<file path="src/rtl/fifo_prog_thr.sv">
`default_nettype none
// ============================================================================
// Module   : fifo_prog_thr
// Summary  : Synchronous FIFO with runtime almost-full/almost-empty thresholds,
//            optional first-word-fall-through read and sticky error flags.
// Revision : 1.0 - initial release
// ============================================================================
module fifo_prog_thr #(
  parameter int DATA_WIDTH = 6,
  parameter int ADDR_WIDTH = 3,
  parameter bit FWFT       = 1'b0
) (
  input  logic                  clk,
  input  logic                  rst,
  input  logic                  wr_en,
  input  logic [DATA_WIDTH-1:0] data_in,
  input  logic                  rd_en,
  input  logic [ADDR_WIDTH:0]   umbral_high,
  input  logic [ADDR_WIDTH:0]   umbral_low,
  input  logic                  err_clr,
  output logic [DATA_WIDTH-1:0] data_out,
  output logic                  valid_out,
  output logic [ADDR_WIDTH:0]   fifo_count,
  output logic                  empty,
  output logic                  full,
  output logic                  almost_full,
  output logic                  almost_empty,
  output logic                  overflow_err,
  output logic                  underflow_err
);

  localparam int                c_depth    = 1 << ADDR_WIDTH;
  localparam logic [ADDR_WIDTH:0] c_full_cnt = (ADDR_WIDTH+1)'(c_depth);

  logic [DATA_WIDTH-1:0] r_mem [c_depth];
  logic [ADDR_WIDTH-1:0] r_wr_ptr;
  logic [ADDR_WIDTH-1:0] r_rd_ptr;
  logic [ADDR_WIDTH:0]   r_count;
  logic                  r_overflow_err;
  logic                  r_underflow_err;

  logic w_empty;
  logic w_full;
  logic w_rd_ok;
  logic w_wr_ok;

  assign w_empty = (r_count == '0);
  assign w_full  = (r_count == c_full_cnt);
  // A pop frees a slot in the same edge, so a push on full rides along with it.
  assign w_rd_ok = rd_en & ~w_empty;
  assign w_wr_ok = wr_en & (~w_full | w_rd_ok);

  assign fifo_count    = r_count;
  assign empty         = w_empty;
  assign full          = w_full;
  assign almost_full   = (r_count >= umbral_high);
  assign almost_empty  = (r_count <= umbral_low);
  assign overflow_err  = r_overflow_err;
  assign underflow_err = r_underflow_err;

  always_ff @(posedge clk) begin
    if (w_wr_ok) begin
      r_mem[r_wr_ptr] <= data_in;
    end
  end

  always_ff @(posedge clk or posedge rst) begin
    if (rst) begin
      r_wr_ptr <= '0;
      r_rd_ptr <= '0;
      r_count  <= '0;
    end else begin
      if (w_wr_ok) begin
        r_wr_ptr <= r_wr_ptr + 1'b1;
      end
      if (w_rd_ok) begin
        r_rd_ptr <= r_rd_ptr + 1'b1;
      end
      case ({w_wr_ok, w_rd_ok})
        2'b10:   r_count <= r_count + 1'b1;
        2'b01:   r_count <= r_count - 1'b1;
        default: r_count <= r_count;
      endcase
    end
  end

  // A fresh error outranks err_clr in the same cycle.
  always_ff @(posedge clk or posedge rst) begin
    if (rst) begin
      r_overflow_err  <= 1'b0;
      r_underflow_err <= 1'b0;
    end else begin
      if (wr_en & ~w_wr_ok) begin
        r_overflow_err <= 1'b1;
      end else if (err_clr) begin
        r_overflow_err <= 1'b0;
      end
      if (rd_en & ~w_rd_ok) begin
        r_underflow_err <= 1'b1;
      end else if (err_clr) begin
        r_underflow_err <= 1'b0;
      end
    end
  end

  generate
    if (!FWFT) begin : g_std_read
      logic [DATA_WIDTH-1:0] r_data_out;
      logic                  r_valid_out;

      always_ff @(posedge clk or posedge rst) begin
        if (rst) begin
          r_data_out  <= '0;
          r_valid_out <= 1'b0;
        end else begin
          r_valid_out <= w_rd_ok;
          if (w_rd_ok) begin
            r_data_out <= r_mem[r_rd_ptr];
          end
        end
      end

      assign data_out  = r_data_out;
      assign valid_out = r_valid_out;
    end else begin : g_fwft_read
      // Head word is shown directly; forced to zero while nothing is stored.
      assign data_out  = w_empty ? '0 : r_mem[r_rd_ptr];
      assign valid_out = ~w_empty;
    end
  endgenerate

endmodule
`default_nettype wire

</file>
<file path="config.mk">
export PLATFORM = ihp-sg13g2
export DESIGN_NAME = fifo_prog_thr
export DESIGN_NICKNAME = d
export VERILOG_FILES = /design/src/rtl/fifo_prog_thr.sv
export SDC_FILE = /design/constraint.sdc
export NUM_CORES = 1
export LEC_CHECK = 0
export BUFFER_PORTS_ARGS = -buffer_cell sg13g2_buf_2
export CAP_MARGIN = 20
export CORE_UTILIZATION = 53
export DETAILED_ROUTE_END_ITERATION = 6
export PLACE_DENSITY = 0.78
export SKIP_LAST_GASP = 1
export SLEW_MARGIN = 40
export SYNTH_ARGS = -nofsm -noshare
export SYNTH_HDL_FRONTEND = slang
export SYNTH_SLANG_ARGS = --single-unit
export TNS_END_PERCENT = 20
</file>
<file path="constraint.sdc">
create_clock -name clk -period 1.15 [get_ports clk]
set_input_delay 0.23 -clock clk [delete_from_list [all_inputs] [get_ports clk]]
set_output_delay 0.23 -clock clk [all_outputs]
set_load 0.05 [all_outputs]
</file>
# Yosys cells after proc, flatten, opt, wreduce, memory -nomap -nowiden
# Memory sizes are Yosys's and may differ from the RTL's. A register that Yosys moved wholly into a read port is not among the register bits.
# Index checks and enable logic that the tools add are counted.
[totals] register_bits=13 latchBits=0 ramBits=48 romBits=0 in_bits=19 output_inout_bits=17 word_cells=35 memories=1
[mem_list] name="r_mem" words=8 word_bits=6 rd=1 rd_clocked_by_memory_dff=1 write_ports=1 line_no="35" text="logic [DATA_WIDTH-1:0] r_mem [c_depth];"
[op_classes] addsub=4 n_mul=0 div=0 order_cmp=2 eq_ne=3 shifts=0 muxes=6 n_bitwise=9 reduce_logical=4
[ops] op="one-hot mux 4 bit (2 select lines)" count=1
[ops] op="adder 3 x 1 -> 3 bit, second input constant" count=2
[ops] op="nonzero test 2 bit" count=3
[ops] op="2-to-1 mux 1 bit" count=5
[ops] op="adder 4 x 1 -> 4 bit, second input constant" count=1
[ops] op="AND 1 bit" count=4
[ops] op="== test 4 bit, second input constant" count=1
[ops] op="greater-or-equal comparator 4 bit" count=1
[ops] op="<= comparator 4 bit" count=1
[ops] op="logical NOT 4 bit" count=1
[ops] op="inverter 1 bit" count=4
[ops] op="subtractor 4 x 1 -> 4 bit, second input constant" count=1
[ops] op="== test 2 x 1 -> 1 bit, second input constant" count=1
[ops] op="== test 2 bit, second input constant" count=1
[ops] op="bitwise OR 1 bit" count=1

# Logic depth before layout (Yosys ltp)
# Gate-level depths: netlist of the first run.
[logic_depth] word_depth=8 depth_mapped=6

# Worst setup path after synthesis of the first run
# Ideal clock, no wire load.
[synth_timing] kind="register to register" startpoint="reg r_count[0], in the netlist fifo_count[0]" endpoint="reg g_std_read.r_data_out[4], in the netlist data_out[4], read port of r_mem" setup_time_ps=127 t_arrival_ps=1702 setup_slack_ps=-679 path_stages_with_launch=7 period_less_slack_ps=1829 path_cell_list="dfrbpq_1 buf_8 nor4_1 nand2b_2 buf_4 nand2_1 o21ai_1"
[synth_between] elab_chain_len=3
[synth_lines] item="from (decl)" line_no="38" text="logic [ADDR_WIDTH:0] r_count;"
[synth_lines] item="from (signal assigned)" line_no="80" text="2'b10: r_count <= r_count + 1'b1;"
[synth_lines] item="from (signal assigned)" line_no="81" text="2'b01: r_count <= r_count - 1'b1;"
[synth_lines] item="from (signal assigned)" line_no="82" text="default: r_count <= r_count;"
[synth_lines] item="logical NOT 4 bit" line_no="47" text="assign w_empty = (r_count == '0);"
[synth_lines] item="via empty" line_no="24" text="output logic empty,"
[synth_lines] item="inverter 1 bit" line_no="50" text="assign w_rd_ok = rd_en & ~w_empty;"
[synth_lines] item="AND 1 bit" line_no="50"
[synth_lines] item="to (decl)" line_no="108" text="logic [DATA_WIDTH-1:0] r_data_out;"
# The timed path passes the listed nets, and every way through them passes these cells.
# A chain may end at the register's enable or synchronous reset.

# Final worst setup path of the first run
[layout_timing] startpoint="reg r_count[1], in the netlist fifo_count[1]" endpoint="out almost_full"
[layout_between] elab_chain_len=1
[layout_lines] item="greater-or-equal comparator 4 bit" line_no="56" text="assign almost_full = (r_count >= umbral_high);"
[layout_lines] item="to (decl)" line_no="26" text="output logic almost_full,"
# No other way between the ends.

==> metrics.txt, run 1 <==
# TYPE chip_impl_metric gauge
chip_impl_metric{name="design.portCount",unit=""} 36
chip_impl_info{name="worstPathCellList",value="buf_8, nand2b_2, nand3b_1, a22oi_1, o21ai_1, buf_4"} 1
chip_impl_metric{name="route.detailed.drc",unit=""} 0
chip_impl_info{name="critPathLaunchType",value="register"} 1
chip_impl_metric{name="maxCapViolCount",unit=""} 0
chip_impl_metric{name="finalHoldViolations",unit=""} 0
chip_impl_info{name="postSynth.topFlopCell",value="sg13g2_dfrbpq_1"} 1
chip_impl_info{name="most_used_standard_cell_by_instance_count_after_synthesis",value="sg13g2_dfrbpq_1"} 1
chip_impl_metric{name="dieWidth",unit="µm"} 141
chip_impl_metric{name="pwr-share-comb",unit="%"} 33.6
chip_impl_metric{name="proportion_of_power_drawn_by_flip_flops_and_latches",unit="%"} 49.3
chip_impl_metric{name="max_clock_freq",unit="GHz"} 0.729
chip_impl_metric{name="r2r_slack",unit="ps"} -40
chip_impl_metric{name="drv_fanout",unit=""} 1
chip_impl_info{name="outcome",value="finished, violations left"} 1
chip_impl_metric{name="wl_metal4",unit="µm"} 319
chip_impl_metric{name="final_min_period_over_clock_period",unit="%"} 119
chip_impl_info{name="buffer_type_at_the_clock_tree_root",value="sg13g2_buf_4"} 1
chip_impl_metric{name="metal2_length",unit="mm"} 6.19
chip_impl_metric{name="finalCriticalPeriod",unit="ps"} 1370
chip_impl_metric{name="worst_supply_voltage_drop_on_vdd",unit="mV"} 22.1
chip_impl_metric{name="cts.reportedPaths.clkPinSlew",unit="ps"} 30
chip_impl_metric{name="routed_wl",unit="mm"} 11.1
chip_impl_metric{name="drv_slew",unit=""} 0
chip_impl_metric{name="drtAntennaViolNets",unit=""} 0
chip_impl_metric{name="synthesis.area",unit="µm²"} 6010
chip_impl_metric{name="wire_length_of_the_first_global_routing_pass",unit="mm"} 17.4
chip_impl_metric{name="nNetsFinal",unit=""} 444
chip_impl_info{name="rr_endpoint",value="r_mem[3][0]"} 1
chip_impl_metric{name="ys_seq_elements",unit=""} 67
chip_impl_info{name="timing.rr.start",value="fifo_count[2]"} 1
chip_impl_info{name="hold_end",value="overflow_err"} 1
chip_impl_metric{name="timing_worst_slew_pin_value",unit="ps"} 269
chip_impl_metric{name="power.switching_fraction",unit="%"} 26.4
chip_impl_metric{name="post_route_clock_skew",unit="ps"} 6.43
chip_impl_metric{name="io_buffer_count",unit=""} 35
chip_impl_metric{name="die_area",unit="µm²"} 20000
chip_impl_metric{name="post-route-util",unit="%"} 70.9
chip_impl_metric{name="detailed_place.area",unit="µm²"} 6860
chip_impl_metric{name="number_of_global_route_vias_before_repair",unit=""} 2553
chip_impl_metric{name="floorplan.initialDensity",unit="%"} 55.5
chip_impl_metric{name="average_routed_wire_per_standard_cell",unit="µm"} 25.4
chip_impl_metric{name="fin_ws",unit="ps"} -222
chip_impl_info{name="ys_top_cells_by_count",value="67 x sg13g2_dfrbpq_1, 49 x sg13g2_mux2_1, 37 x sg13g2_o21ai_1, 35 x sg13g2_nand2b_1"} 1
chip_impl_metric{name="drt_iter0_markers",unit=""} 264
chip_impl_metric{name="rows",unit=""} 27
chip_impl_metric{name="intPower",unit="W"} 0.00767
chip_impl_metric{name="n_diodes",unit=""} 0
chip_impl_metric{name="grt_max_degree",unit=""} 17
chip_impl_metric{name="number_of_buffers_and_inverters_on_the_critical_path",unit=""} 2
chip_impl_metric{name="min_delay_path_depth",unit=""} 3
chip_impl_metric{name="grt_overflow",unit=""} 0
chip_impl_metric{name="crit_path_max_incr_delay",unit="ps"} 200
chip_impl_metric{name="die_h",unit="µm"} 141
chip_impl_metric{name="leakagePower",unit="nW"} 260
chip_impl_metric{name="netlist_instances",unit=""} 284
chip_impl_metric{name="total_power",unit="W"} 0.0104
chip_impl_metric{name="post_route_cells_drive_above_1_share",unit="%"} 22.6
chip_impl_metric{name="nFillCells",unit=""} 458
chip_impl_info{name="grt_setup_unrepaired",value="true"} 1
chip_impl_metric{name="tap_cells",unit=""} 0
chip_impl_info{name="critical_path.endpoint_type",value="primary output"} 1
chip_impl_info{name="critPathTopFamily",value="buffers and inverters"} 1
chip_impl_info{name="cts_tree",value="built"} 1
chip_impl_metric{name="share_of_the_synthesized_area_in_the_top_cell_type",unit="%"} 54.7
chip_impl_metric{name="worst_skew_late_latency",unit="ps"} 330
chip_impl_metric{name="number_of_optimization_iterations_in_the_first_detailed_route_pass",unit=""} 4
chip_impl_metric{name="worst_reg_to_reg_path_cell_count",unit=""} 7
chip_impl_metric{name="avgViaCountPerCell",unit=""} 5.67
chip_impl_metric{name="post_cts_hold_buffer_count",unit=""} 0
chip_impl_metric{name="synth_sequential_area_ratio",unit="%"} 54.7
chip_impl_info{name="dominant_cell_type_by_area_after_synthesis",value="sg13g2_dfrbpq_1"} 1
chip_impl_info{name="hold_class",value="in -> reg"} 1
chip_impl_metric{name="synthesis.yosys.warnings",unit=""} 1
chip_impl_metric{name="cts-htree-levels",unit=""} 4
chip_impl_info{name="synthTopCellsByArea",value="sg13g2_dfrbpq_1 55%, sg13g2_mux2_1 15%, sg13g2_o21ai_1 5.6%, sg13g2_nand2b_1 5.3%, sg13g2_mux4_1 3.8%"} 1
chip_impl_metric{name="ys_types",unit=""} 30
chip_impl_metric{name="core_area",unit="µm²"} 10800
chip_impl_info{name="crit_slowest_cell",value="sg13g2_dfrbpq_2"} 1
chip_impl_metric{name="numClockSinks",unit=""} 67
chip_impl_metric{name="worst-path-max-fanout",unit=""} 5
chip_impl_metric{name="routabilityCongestion",unit=""} 0.452
chip_impl_metric{name="grt_util_all_layers",unit="%"} 8.06
chip_impl_metric{name="route.vias.total",unit=""} 2482
chip_impl_info{name="min_from",value="err_clr"} 1
chip_impl_metric{name="place.detailed.hpwl",unit="mm"} 7.48
chip_impl_metric{name="clkPwrFrac",unit="%"} 17.1
chip_impl_metric{name="cts-root-to-sink-buffers",unit=""} 2
chip_impl_metric{name="syn_area_per_cell",unit="µm²"} 21.1
chip_impl_metric{name="worstPathRequired",unit="ps"} 920
chip_impl_metric{name="layout-area-overhead-vs-synth",unit="%"} 27.8
chip_impl_metric{name="powerDensity",unit="nW/µm²"} 1360
chip_impl_metric{name="arrival",unit="ps"} 1140
chip_impl_metric{name="relSlewSlack",unit="%"} 89.3
chip_impl_metric{name="cts_made_buffers",unit=""} 17
chip_impl_metric{name="switching_power",unit="W"} 0.00276
chip_impl_metric{name="number_of_antenna_violations_at_the_first_check_in_global_routing",unit=""} 0
chip_impl_metric{name="final_cell_area_excluding_filler_cells",unit="µm²"} 7680
chip_impl_metric{name="final-setup-viol-count",unit=""} 28
chip_impl_info{name="failed_checks",value="fanout limit, setup timing"} 1
chip_impl_metric{name="wl_metal3",unit="mm"} 4.61
chip_impl_info{name="worstSetupPathType",value="reg -> out"} 1
-- placed cells by master (no fill, tap or decap), drive strengths merged --
cell type  count
nand2b        36
mux2          49
nor2b          5
and3           2
nand3          4
o21ai         37
nand3b         3
a21o           1
and2           1
xnor2          6
tiehi         48
xor2           1
buf          114
dfrbpq        67
a22oi          5
nand4          6
inv           23
mux4           6
nor4           5
nor3           2
a21oi          2
nor2           5
nand2         10
-- what timing repair did --
item	in CTS	in global routing
resized for setup	23	8
setup endpoints to repair	43	40
pin swaps	9	7
setup buffers	15	6
-- tightest hold or removal path, stage by stage --
cell	delay (ps)
sg13g2_buf_2	60
sg13g2_nor2b_1	40
sg13g2_a21o_1	80
-- registers in the layout, indices dropped and copies added (netlist names) --
name and cells:
fifo_count 4, r_wr_ptr 3, valid_out 1, r_rd_ptr 3, data_out 6, underflow_err 1, overflow_err 1, r_mem 48
-- power by group through the flow --
stage	registers, W	logic, W	clock network, W
global route	0.00523	0.00379	0.00192
global placement	0.00513	0.00309	0
detailed placement	0.00516	0.00317	0
finish	0.00514	0.00350	0.00178
CTS	0.00514	0.00335	0.00180
floorplan	0.00529	0.00219	0
-- kinds of logic after synthesis --
| group | after synthesis | share of synthesized area, % |
|---|---|---|
| AO/OA/AOI/OAI | 45 | 7.01 |
| XOR/XNOR | 7 | 1.69 |
| buffers and inverters | 30 | 4.80 |
| flip-flops | 67 | 54.7 |
| multiplexers | 55 | 18.6 |
| other | 1 | 0.121 |
| AND/OR/NAND/NOR | 79 | 13.1 |
-- per-layer routing --
| metal | track usage [%] | vias up | share of wire (%) |
|---|---|---|---|
| Metal4 | 0 | 0 | 2.9 |
| Metal2 | 21.3 | 1116 | 56 |
| Metal1 | - | 1302 | - |
| Metal5 | 0 | - | 0 |
| Metal3 | 12.0 | 64 | 41 |
-- final cells by class --
cell class	count	area [µm²]	share of cell area, %
tie	48	348	4.54
inverter	10	58.1	0.756
multi-input combinational	186	2450	32.0
clock buffer	19	406	5.29
clock inverter	13	70.8	0.922
timing repair buffer	95	1050	13.7
sequential	67	3290	42.9
-- worst max-delay path by stage --
stage,from,end,slack (ps),cells after the start
floorplan,fifo_count[0],data_out[4],-200,6
global placement,rd_en,r_mem[6][1],-130,6
detailed placement,rd_en,r_mem[6][5],-160,6
CTS,fifo_count[1],almost_empty,-150,6
global route,fifo_count[1],almost_full,-270,6
finish,fifo_count[1],almost_full,-220,6
-- metrics by stage --
stage	hold WS, ps	setup TNS (ps)	cells	setup slack [ps]
after floorplan	280	-3170	331	-200
after CTS	81.9	-948	437	-147
after global placement	272	-1870	391	-131
after global routing	94.1	-2390	438	-271
after detailed placement	276	-2960	391	-159
final	109	-869	438	-222
Note: power is estimated with default switching activity, not from simulation.
==> inputs of run 2 (changes only) <==
--- a/config.mk
+++ b/config.mk
@@ -8,7 +8,6 @@
 export BUFFER_PORTS_ARGS = -buffer_cell sg13g2_buf_2
 export CAP_MARGIN = 20
-export CORE_UTILIZATION = 53
+export CORE_UTILIZATION = 36
 export DETAILED_ROUTE_END_ITERATION = 6
-export PLACE_DENSITY = 0.78
 export SKIP_LAST_GASP = 1
 export SLEW_MARGIN = 40
==> constraint.sdc (replaced) <==
create_clock -name clk -period 1.15 [get_ports clk]
set_input_delay 0.0575 -clock clk [delete_from_list [all_inputs] [get_ports clk]]
set_output_delay 0.0575 -clock clk [all_outputs]
set_load 0.05 [all_outputs]
==> run 2 against run 1 <==
  * The flow still finishes with violations (fanout limit, setup timing)
  * Global-route usage fell by 2.5 points
  * Routed wire length decreased by 4.8%
  * Flip-flop and latch count unchanged
  * First-iteration DRC count fell by 30%
  * Cell count grew 1.1%
  * Sequential power about the same
  * Critical endpoint is now almost_empty
  * Non-clock buffer count increased by 5
  * Register-to-register slack gained 50 ps
==> metrics.txt, run 2 (synthesis gave the netlist of run 1 again) <==
# TYPE chip_impl_metric gauge
chip_impl_metric{name="grt_overflow",unit=""} 0
chip_impl_info{name="critPathLaunchType",value="register"} 1
chip_impl_metric{name="io_buffer_count",unit=""} 35
chip_impl_metric{name="relSlewSlack",unit="%"} 80.9
chip_impl_metric{name="layout-area-overhead-vs-synth",unit="%"} 27.9
chip_impl_metric{name="worst-path-max-fanout",unit=""} 5
chip_impl_metric{name="fin_ws",unit="ps"} -28.5
chip_impl_metric{name="largest_register_ff_count",unit=""} 48
chip_impl_metric{name="nNetsFinal",unit=""} 449
chip_impl_info{name="max_flop_register",value="r_mem"} 1
chip_impl_metric{name="switching_power",unit="W"} 0.00270
chip_impl_info{name="hold_class",value="in -> reg"} 1
chip_impl_metric{name="die_area",unit="µm²"} 26900
chip_impl_metric{name="power.switching_fraction",unit="%"} 26.1
chip_impl_metric{name="number_of_antenna_violations_at_the_first_check_in_global_routing",unit=""} 0
chip_impl_metric{name="cts-root-to-sink-buffers",unit=""} 2
chip_impl_metric{name="floorplan.initialDensity",unit="%"} 37.4
chip_impl_metric{name="n_diodes",unit=""} 0
chip_impl_info{name="outcome",value="finished, violations left"} 1
chip_impl_info{name="worstPathCellList",value="buf_8, buf_16, nand2b_1, nand3b_1, a22oi_1, o21ai_1, buf_4"} 1
chip_impl_metric{name="rows",unit=""} 33
chip_impl_info{name="critical_path.endpoint_type",value="primary output"} 1
chip_impl_metric{name="proportion_of_power_drawn_by_flip_flops_and_latches",unit="%"} 49.6
chip_impl_metric{name="cts_made_buffers",unit=""} 17
chip_impl_metric{name="design.portCount",unit=""} 36
chip_impl_info{name="failed_checks",value="fanout limit, setup timing"} 1
chip_impl_metric{name="grt_max_degree",unit=""} 17
chip_impl_metric{name="finalHoldViolations",unit=""} 0
chip_impl_metric{name="pwr-share-comb",unit="%"} 33.1
chip_impl_metric{name="final_cell_area_excluding_filler_cells",unit="µm²"} 7680
chip_impl_metric{name="numClockSinks",unit=""} 67
chip_impl_metric{name="nFillCells",unit=""} 936
chip_impl_metric{name="final_min_period_over_clock_period",unit="%"} 102
chip_impl_metric{name="route.detailed.drc",unit=""} 0
chip_impl_metric{name="timing_worst_slew_pin_value",unit="ps"} 479
chip_impl_metric{name="drv_fanout",unit=""} 1
chip_impl_metric{name="drtAntennaViolNets",unit=""} 0
chip_impl_metric{name="core_area",unit="µm²"} 16000
chip_impl_metric{name="worstPathRequired",unit="ps"} 1090
chip_impl_metric{name="clkPwrFrac",unit="%"} 17.3
chip_impl_metric{name="post_route_cells_drive_above_1_share",unit="%"} 19.9
chip_impl_metric{name="intPower",unit="W"} 0.00767
chip_impl_metric{name="grt_util_all_layers",unit="%"} 5.57
chip_impl_metric{name="cts-htree-levels",unit=""} 4
chip_impl_metric{name="leakagePower",unit="nW"} 571
chip_impl_info{name="cts_tree",value="built"} 1
chip_impl_metric{name="wl_metal4",unit="µm"} 178
chip_impl_metric{name="number_of_global_route_vias_before_repair",unit=""} 2547
chip_impl_metric{name="tap_cells",unit=""} 0
chip_impl_metric{name="metal2_length",unit="mm"} 5.67
chip_impl_metric{name="area_used_by_sequential_logic_in_the_layout",unit="µm²"} 3290
chip_impl_metric{name="route.vias.total",unit=""} 2420
chip_impl_info{name="final_common_cell",value="sg13g2_dfrbpq_1"} 1
chip_impl_metric{name="cts.reportedPaths.clkPinSlew",unit="ps"} 30
chip_impl_metric{name="r2r_slack",unit="ps"} 10
chip_impl_metric{name="average_routed_wire_per_standard_cell",unit="µm"} 23.9
chip_impl_metric{name="arrival",unit="ps"} 1120
chip_impl_info{name="crit_slowest_cell",value="sg13g2_dfrbpq_2"} 1
chip_impl_info{name="buffer_type_at_the_clock_tree_root",value="sg13g2_buf_4"} 1
chip_impl_metric{name="dieWidth",unit="µm"} 164
chip_impl_metric{name="worst_skew_late_latency",unit="ps"} 330
chip_impl_info{name="grt_setup_unrepaired",value="true"} 1
chip_impl_metric{name="final-setup-viol-count",unit=""} 1
chip_impl_metric{name="die_h",unit="µm"} 164
chip_impl_metric{name="place.detailed.hpwl",unit="mm"} 7.58
chip_impl_metric{name="routed_wl",unit="mm"} 10.6
chip_impl_metric{name="maxCapViolCount",unit=""} 0
chip_impl_metric{name="area_occupied_by_multi_input_gates",unit="µm²"} 2450
chip_impl_metric{name="crit_path_max_incr_delay",unit="ps"} 200
chip_impl_metric{name="drv_slew",unit=""} 0
chip_impl_info{name="layout.cells.most_common_list",value="63 x sg13g2_dfrbpq_1, 49 x sg13g2_mux2_1, 48 x sg13g2_tiehi"} 1
chip_impl_info{name="worstSetupPathType",value="reg -> out"} 1
chip_impl_metric{name="routabilityCongestion",unit=""} 0.452
chip_impl_metric{name="drt_iter0_markers",unit=""} 184
chip_impl_metric{name="worst_supply_voltage_drop_on_vdd",unit="mV"} 35.6
chip_impl_metric{name="detailed_place.area",unit="µm²"} 6870
chip_impl_metric{name="max_clock_freq",unit="GHz"} 0.849
chip_impl_metric{name="setup-tns-final",unit="ps"} -28.5
chip_impl_metric{name="post_route_clock_skew",unit="ps"} 4.85
chip_impl_metric{name="avgViaCountPerCell",unit=""} 5.46
chip_impl_metric{name="number_of_optimization_iterations_in_the_first_detailed_route_pass",unit=""} 4
chip_impl_metric{name="finalCriticalPeriod",unit="ps"} 1180
chip_impl_metric{name="fin_worst_hold_slack",unit="ps"} 77.5
chip_impl_metric{name="wl_metal3",unit="mm"} 4.74
chip_impl_metric{name="worst_slack_placed",unit="ps"} -84.1
chip_impl_metric{name="powerDensity",unit="nW/µm²"} 1350
chip_impl_metric{name="wire_length_of_the_first_global_routing_pass",unit="mm"} 16.5
## run 2: changes by cell type in the layout (fill, tap and decap cells not counted), moves of 3 or more
cell and delta:
sg13g2_dlygate4sd3_1 +8, sg13g2_buf_2 -7, sg13g2_buf_1 +6, sg13g2_buf_8 -4, sg13g2_buf_4 +3
## run 2: final timing paths
path                                      to  cells after the start           from
worst max-delay path            almost_empty                      7  fifo_count[1]
worst min-delay path             r_wr_ptr[1]                      5          wr_en
worst max register to register   r_mem[2][0]                      6  fifo_count[1]
worst min register to register   data_out[4]                      2    data_out[4]
max in group asynchronous        r_rd_ptr[2]                      4            rst
min in group asynchronous        data_out[5]                      3            rst
## run 2: worst max-delay path, delay by kind of cell (launching register included)
kind / cells / cell delay, ps
AO/OA/AOI/OAI: 2 / 160
buffers and inverters: 3 / 300
AND/OR/NAND/NOR: 2 / 130
flip-flops: 1 / 200
## run 2: routing by layer
metal	up-vias	share of wire (%)	track usage [%]
Metal2	1077	54	13.6
Metal5	-	0	0
Metal4	0	1.7	0
Metal1	1314	-	-
Metal3	29	45	9.12
## run 2: per-stage QoR
step,power [W],cells,utilization [%]
after CTS,0.0104,440,47.5
after global placement,0.00828,393,42.7
after global routing,0.0109,443,47.9
after detailed placement,0.00836,395,42.8
final,0.0104,443,47.9
after floorplan,0.00749,331,-
## run 2: power by group through the flow
| stage | registers, W | clock network (W) | logic, W |
|---|---|---|---|
| floorplan | 0.00529 | 0 | 0.00219 |
| CTS | 0.00515 | 0.00181 | 0.00343 |
| finish | 0.00514 | 0.00179 | 0.00343 |
| detailed placement | 0.00517 | 0 | 0.00318 |
| global placement | 0.00515 | 0 | 0.00313 |
| global route | 0.00524 | 0.00192 | 0.00376 |
## run 2: final cells by class
class                   instances  area share [%]
flip-flops and latches         67            42.8
multi-input cells             186            31.8
repair buffers                100            13.9
clock buffers                  19            5.29
tie cells                      48            4.53
clock inverters                13           0.921
inverters                      10           0.756
## run 2: repair_timing
action	in CTS	in global routing
hold buffers	8	0
pin swaps	6	2
endpoints found under the hold margin	51	0
setup buffers	5	3
gates resized for setup	13	9
setup endpoints to repair	26	53
==> inputs of run 3 (changes only) <==
RECOVER_POWER = 100   (was default)
==> run 3 against run 2 <==
  * The flow still finishes with violations (fanout limit, setup timing)
  * Utilization shrank 0.12 points
  * Critical path depth is the same
  * Non-clock buffer count is the same
  * Largest cell class unchanged
==> metrics.txt, run 3 (synthesis gave the netlist of run 1 again) <==
# TYPE chip_impl_metric gauge
chip_impl_metric{name="place.detailed.hpwl",unit="mm"} 7.58
chip_impl_info{name="timing.rr.start",value="fifo_count[1]"} 1
chip_impl_metric{name="crit_path_max_incr_delay",unit="ps"} 200
chip_impl_info{name="max_flop_register",value="r_mem"} 1
chip_impl_metric{name="powerDensity",unit="nW/µm²"} 1350
chip_impl_metric{name="grt_util_all_layers",unit="%"} 5.57
chip_impl_info{name="layout.cells.most_common_list",value="63 x sg13g2_dfrbpq_1, 49 x sg13g2_mux2_1, 49 x sg13g2_buf_1"} 1
chip_impl_metric{name="number_of_optimization_iterations_in_the_first_detailed_route_pass",unit=""} 4
chip_impl_metric{name="number_of_buffers_and_inverters_on_the_critical_path",unit=""} 3
chip_impl_info{name="min_from",value="wr_en"} 1
chip_impl_metric{name="post_route_cells_drive_above_1_share",unit="%"} 17.4
chip_impl_metric{name="cts_made_buffers",unit=""} 17
chip_impl_metric{name="layout-area-overhead-vs-synth",unit="%"} 27.6
chip_impl_info{name="critPathTopFamily",value="buffers and inverters"} 1
chip_impl_metric{name="avgViaCountPerCell",unit=""} 5.47
chip_impl_info{name="critPathLaunchType",value="register"} 1
chip_impl_info{name="buffer_type_at_the_clock_tree_root",value="sg13g2_buf_4"} 1
chip_impl_metric{name="drt_iter0_markers",unit=""} 183
chip_impl_metric{name="worst_reg_to_reg_path_cell_count",unit=""} 6
chip_impl_metric{name="dieWidth",unit="µm"} 164
chip_impl_metric{name="finalCriticalPeriod",unit="ps"} 1180
chip_impl_metric{name="routabilityCongestion",unit=""} 0.452
chip_impl_metric{name="rows",unit=""} 33
chip_impl_metric{name="wire_length_of_the_first_global_routing_pass",unit="mm"} 16.5
chip_impl_metric{name="number_of_global_route_vias_before_repair",unit=""} 2547
chip_impl_metric{name="floorplan.initialDensity",unit="%"} 37.4
chip_impl_metric{name="fin_worst_hold_slack",unit="ps"} 75.1
chip_impl_metric{name="route.detailed.drc",unit=""} 0
chip_impl_metric{name="arrival",unit="ps"} 1120
chip_impl_info{name="worstSetupPathType",value="reg -> out"} 1
chip_impl_info{name="crit_slowest_cell",value="sg13g2_dfrbpq_2"} 1
chip_impl_metric{name="maxCapViolCount",unit=""} 0
chip_impl_metric{name="nFillCells",unit=""} 939
chip_impl_metric{name="cts-root-to-sink-buffers",unit=""} 2
chip_impl_metric{name="worst_supply_voltage_drop_on_vdd",unit="mV"} 36.0
chip_impl_metric{name="max_clock_freq",unit="GHz"} 0.847
chip_impl_metric{name="numClockSinks",unit=""} 67
chip_impl_metric{name="drv_fanout",unit=""} 1
chip_impl_info{name="hold_class",value="in -> reg"} 1
chip_impl_metric{name="n_diodes",unit=""} 0
chip_impl_info{name="critical_path.endpoint_type",value="primary output"} 1
chip_impl_metric{name="post-route-util",unit="%"} 47.8
chip_impl_metric{name="number_of_antenna_violations_at_the_first_check_in_global_routing",unit=""} 0
chip_impl_info{name="final_common_cell",value="sg13g2_dfrbpq_1"} 1
chip_impl_metric{name="design.portCount",unit=""} 36
chip_impl_metric{name="cts.reportedPaths.clkPinSlew",unit="ps"} 30
chip_impl_metric{name="number_of_gates_on_the_worst_path_with_buffers_counted",unit=""} 7
chip_impl_info{name="failed_checks",value="fanout limit, setup timing"} 1
chip_impl_metric{name="tap_cells",unit=""} 0
chip_impl_metric{name="relSlewSlack",unit="%"} 80.9
chip_impl_metric{name="total_power",unit="W"} 0.0103
chip_impl_metric{name="cts-htree-levels",unit=""} 4
chip_impl_metric{name="routed_wl",unit="mm"} 10.6
chip_impl_metric{name="grt_max_degree",unit=""} 17
chip_impl_metric{name="io_buffer_count",unit=""} 35
chip_impl_info{name="worstSetupStartpoint",value="fifo_count[1]"} 1
chip_impl_metric{name="largest_register_ff_count",unit=""} 48
chip_impl_metric{name="worstPathRequired",unit="ps"} 1090
chip_impl_metric{name="die_h",unit="µm"} 164
chip_impl_metric{name="min_delay_path_depth",unit=""} 5
chip_impl_metric{name="drv_slew",unit=""} 0
chip_impl_metric{name="worst_skew_late_latency",unit="ps"} 330
chip_impl_metric{name="final_min_period_over_clock_period",unit="%"} 103
chip_impl_metric{name="timing_worst_slew_pin_value",unit="ps"} 479
chip_impl_metric{name="nNetsFinal",unit=""} 449
chip_impl_info{name="worstPathCellList",value="buf_8, buf_16, nand2b_1, nand3b_1, a22oi_1, o21ai_1, buf_4"} 1
chip_impl_metric{name="core_area",unit="µm²"} 16000
chip_impl_info{name="cts_tree",value="built"} 1
chip_impl_metric{name="average_routed_wire_per_standard_cell",unit="µm"} 23.9
chip_impl_metric{name="area_occupied_by_multi_input_gates",unit="µm²"} 2450
chip_impl_metric{name="grt_overflow",unit=""} 0
chip_impl_metric{name="final-setup-viol-count",unit=""} 1
chip_impl_metric{name="area_used_by_sequential_logic_in_the_layout",unit="µm²"} 3290
chip_impl_metric{name="finalHoldViolations",unit=""} 0
chip_impl_metric{name="fin_ws",unit="ps"} -30.1
chip_impl_info{name="outcome",value="finished, violations left"} 1
chip_impl_metric{name="worst-path-max-fanout",unit=""} 5
chip_impl_metric{name="route.vias.total",unit=""} 2422
chip_impl_info{name="grt_setup_unrepaired",value="true"} 1
chip_impl_metric{name="leakagePower",unit="nW"} 571
chip_impl_metric{name="drtAntennaViolNets",unit=""} 0
chip_impl_metric{name="post_route_clock_skew",unit="ps"} 4.84
chip_impl_metric{name="die_area",unit="µm²"} 26900
run 3: cell types whose count changed in the layout (fill, tap and decap cells not counted):
cell	delta
sg13g2_buf_1	+10
sg13g2_buf_2	-10
sg13g2_inv_1	+1
sg13g2_inv_2	-1
run 3: path summary, 6_finish.rpt:
path	to	slack, ps
max	almost_empty	-30
min	r_wr_ptr[1]	80
max reg2reg	r_mem[2][0]	10
min reg2reg	data_out[1]	290
max in group asynchronous	r_rd_ptr[2]	440
min in group asynchronous	data_out[5]	400
run 3: layout make-up:
| type | count | area share, % |
|---|---|---|
| inverter | 10 | 0.734 |
| sequential | 67 | 42.9 |
| timing repair buffer | 100 | 13.7 |
| multi-input combinational | 186 | 31.9 |
| clock buffer | 19 | 5.30 |
| clock inverter | 13 | 0.923 |
| tie | 48 | 4.55 |
run 3: worst reg2reg max path, delay by kind of cell, from the launching register on:
family	cells	stage delay (ps)
buf+inv	3	410
flops	1	200
mux	1	160
simple gates	2	250
run 3: power breakdown:
part | total, W | switching [W] | internal [W]
clock network | 0.00179 | 0.000690 | 0.00110
logic | 0.00340 | 0.00159 | 0.00182
registers | 0.00514 | 0.000423 | 0.00472
run 3: per-layer routing:
metal	global-route usage [%]	wire [µm]	part of all wire, %
Metal2	13.6	5650	53
Metal4	0	197	1.9
Metal3	9.12	4720	45
Metal5	0	0	0
run 3: stage by stage:
step                area [µm²]  setup WS, ps  TNS [ps]  instances
floorplan                 6380          -200     -3030        331
global placement          6860         -59.4      -443        393
detailed placement        6870         -84.1      -990        395
CTS                       7620         -54.3      -321        440
global route              7660          -107     -1680        443
finish                    7660         -30.1     -30.1        443
run 3: timing repair:
action	4_1_cts	5_1_grt
pin swaps	6	2
resized for setup	13	9
hold endpoints to repair	51	0
hold buffers	8	0
endpoints found under the setup margin	26	53
setup buffers	5	3
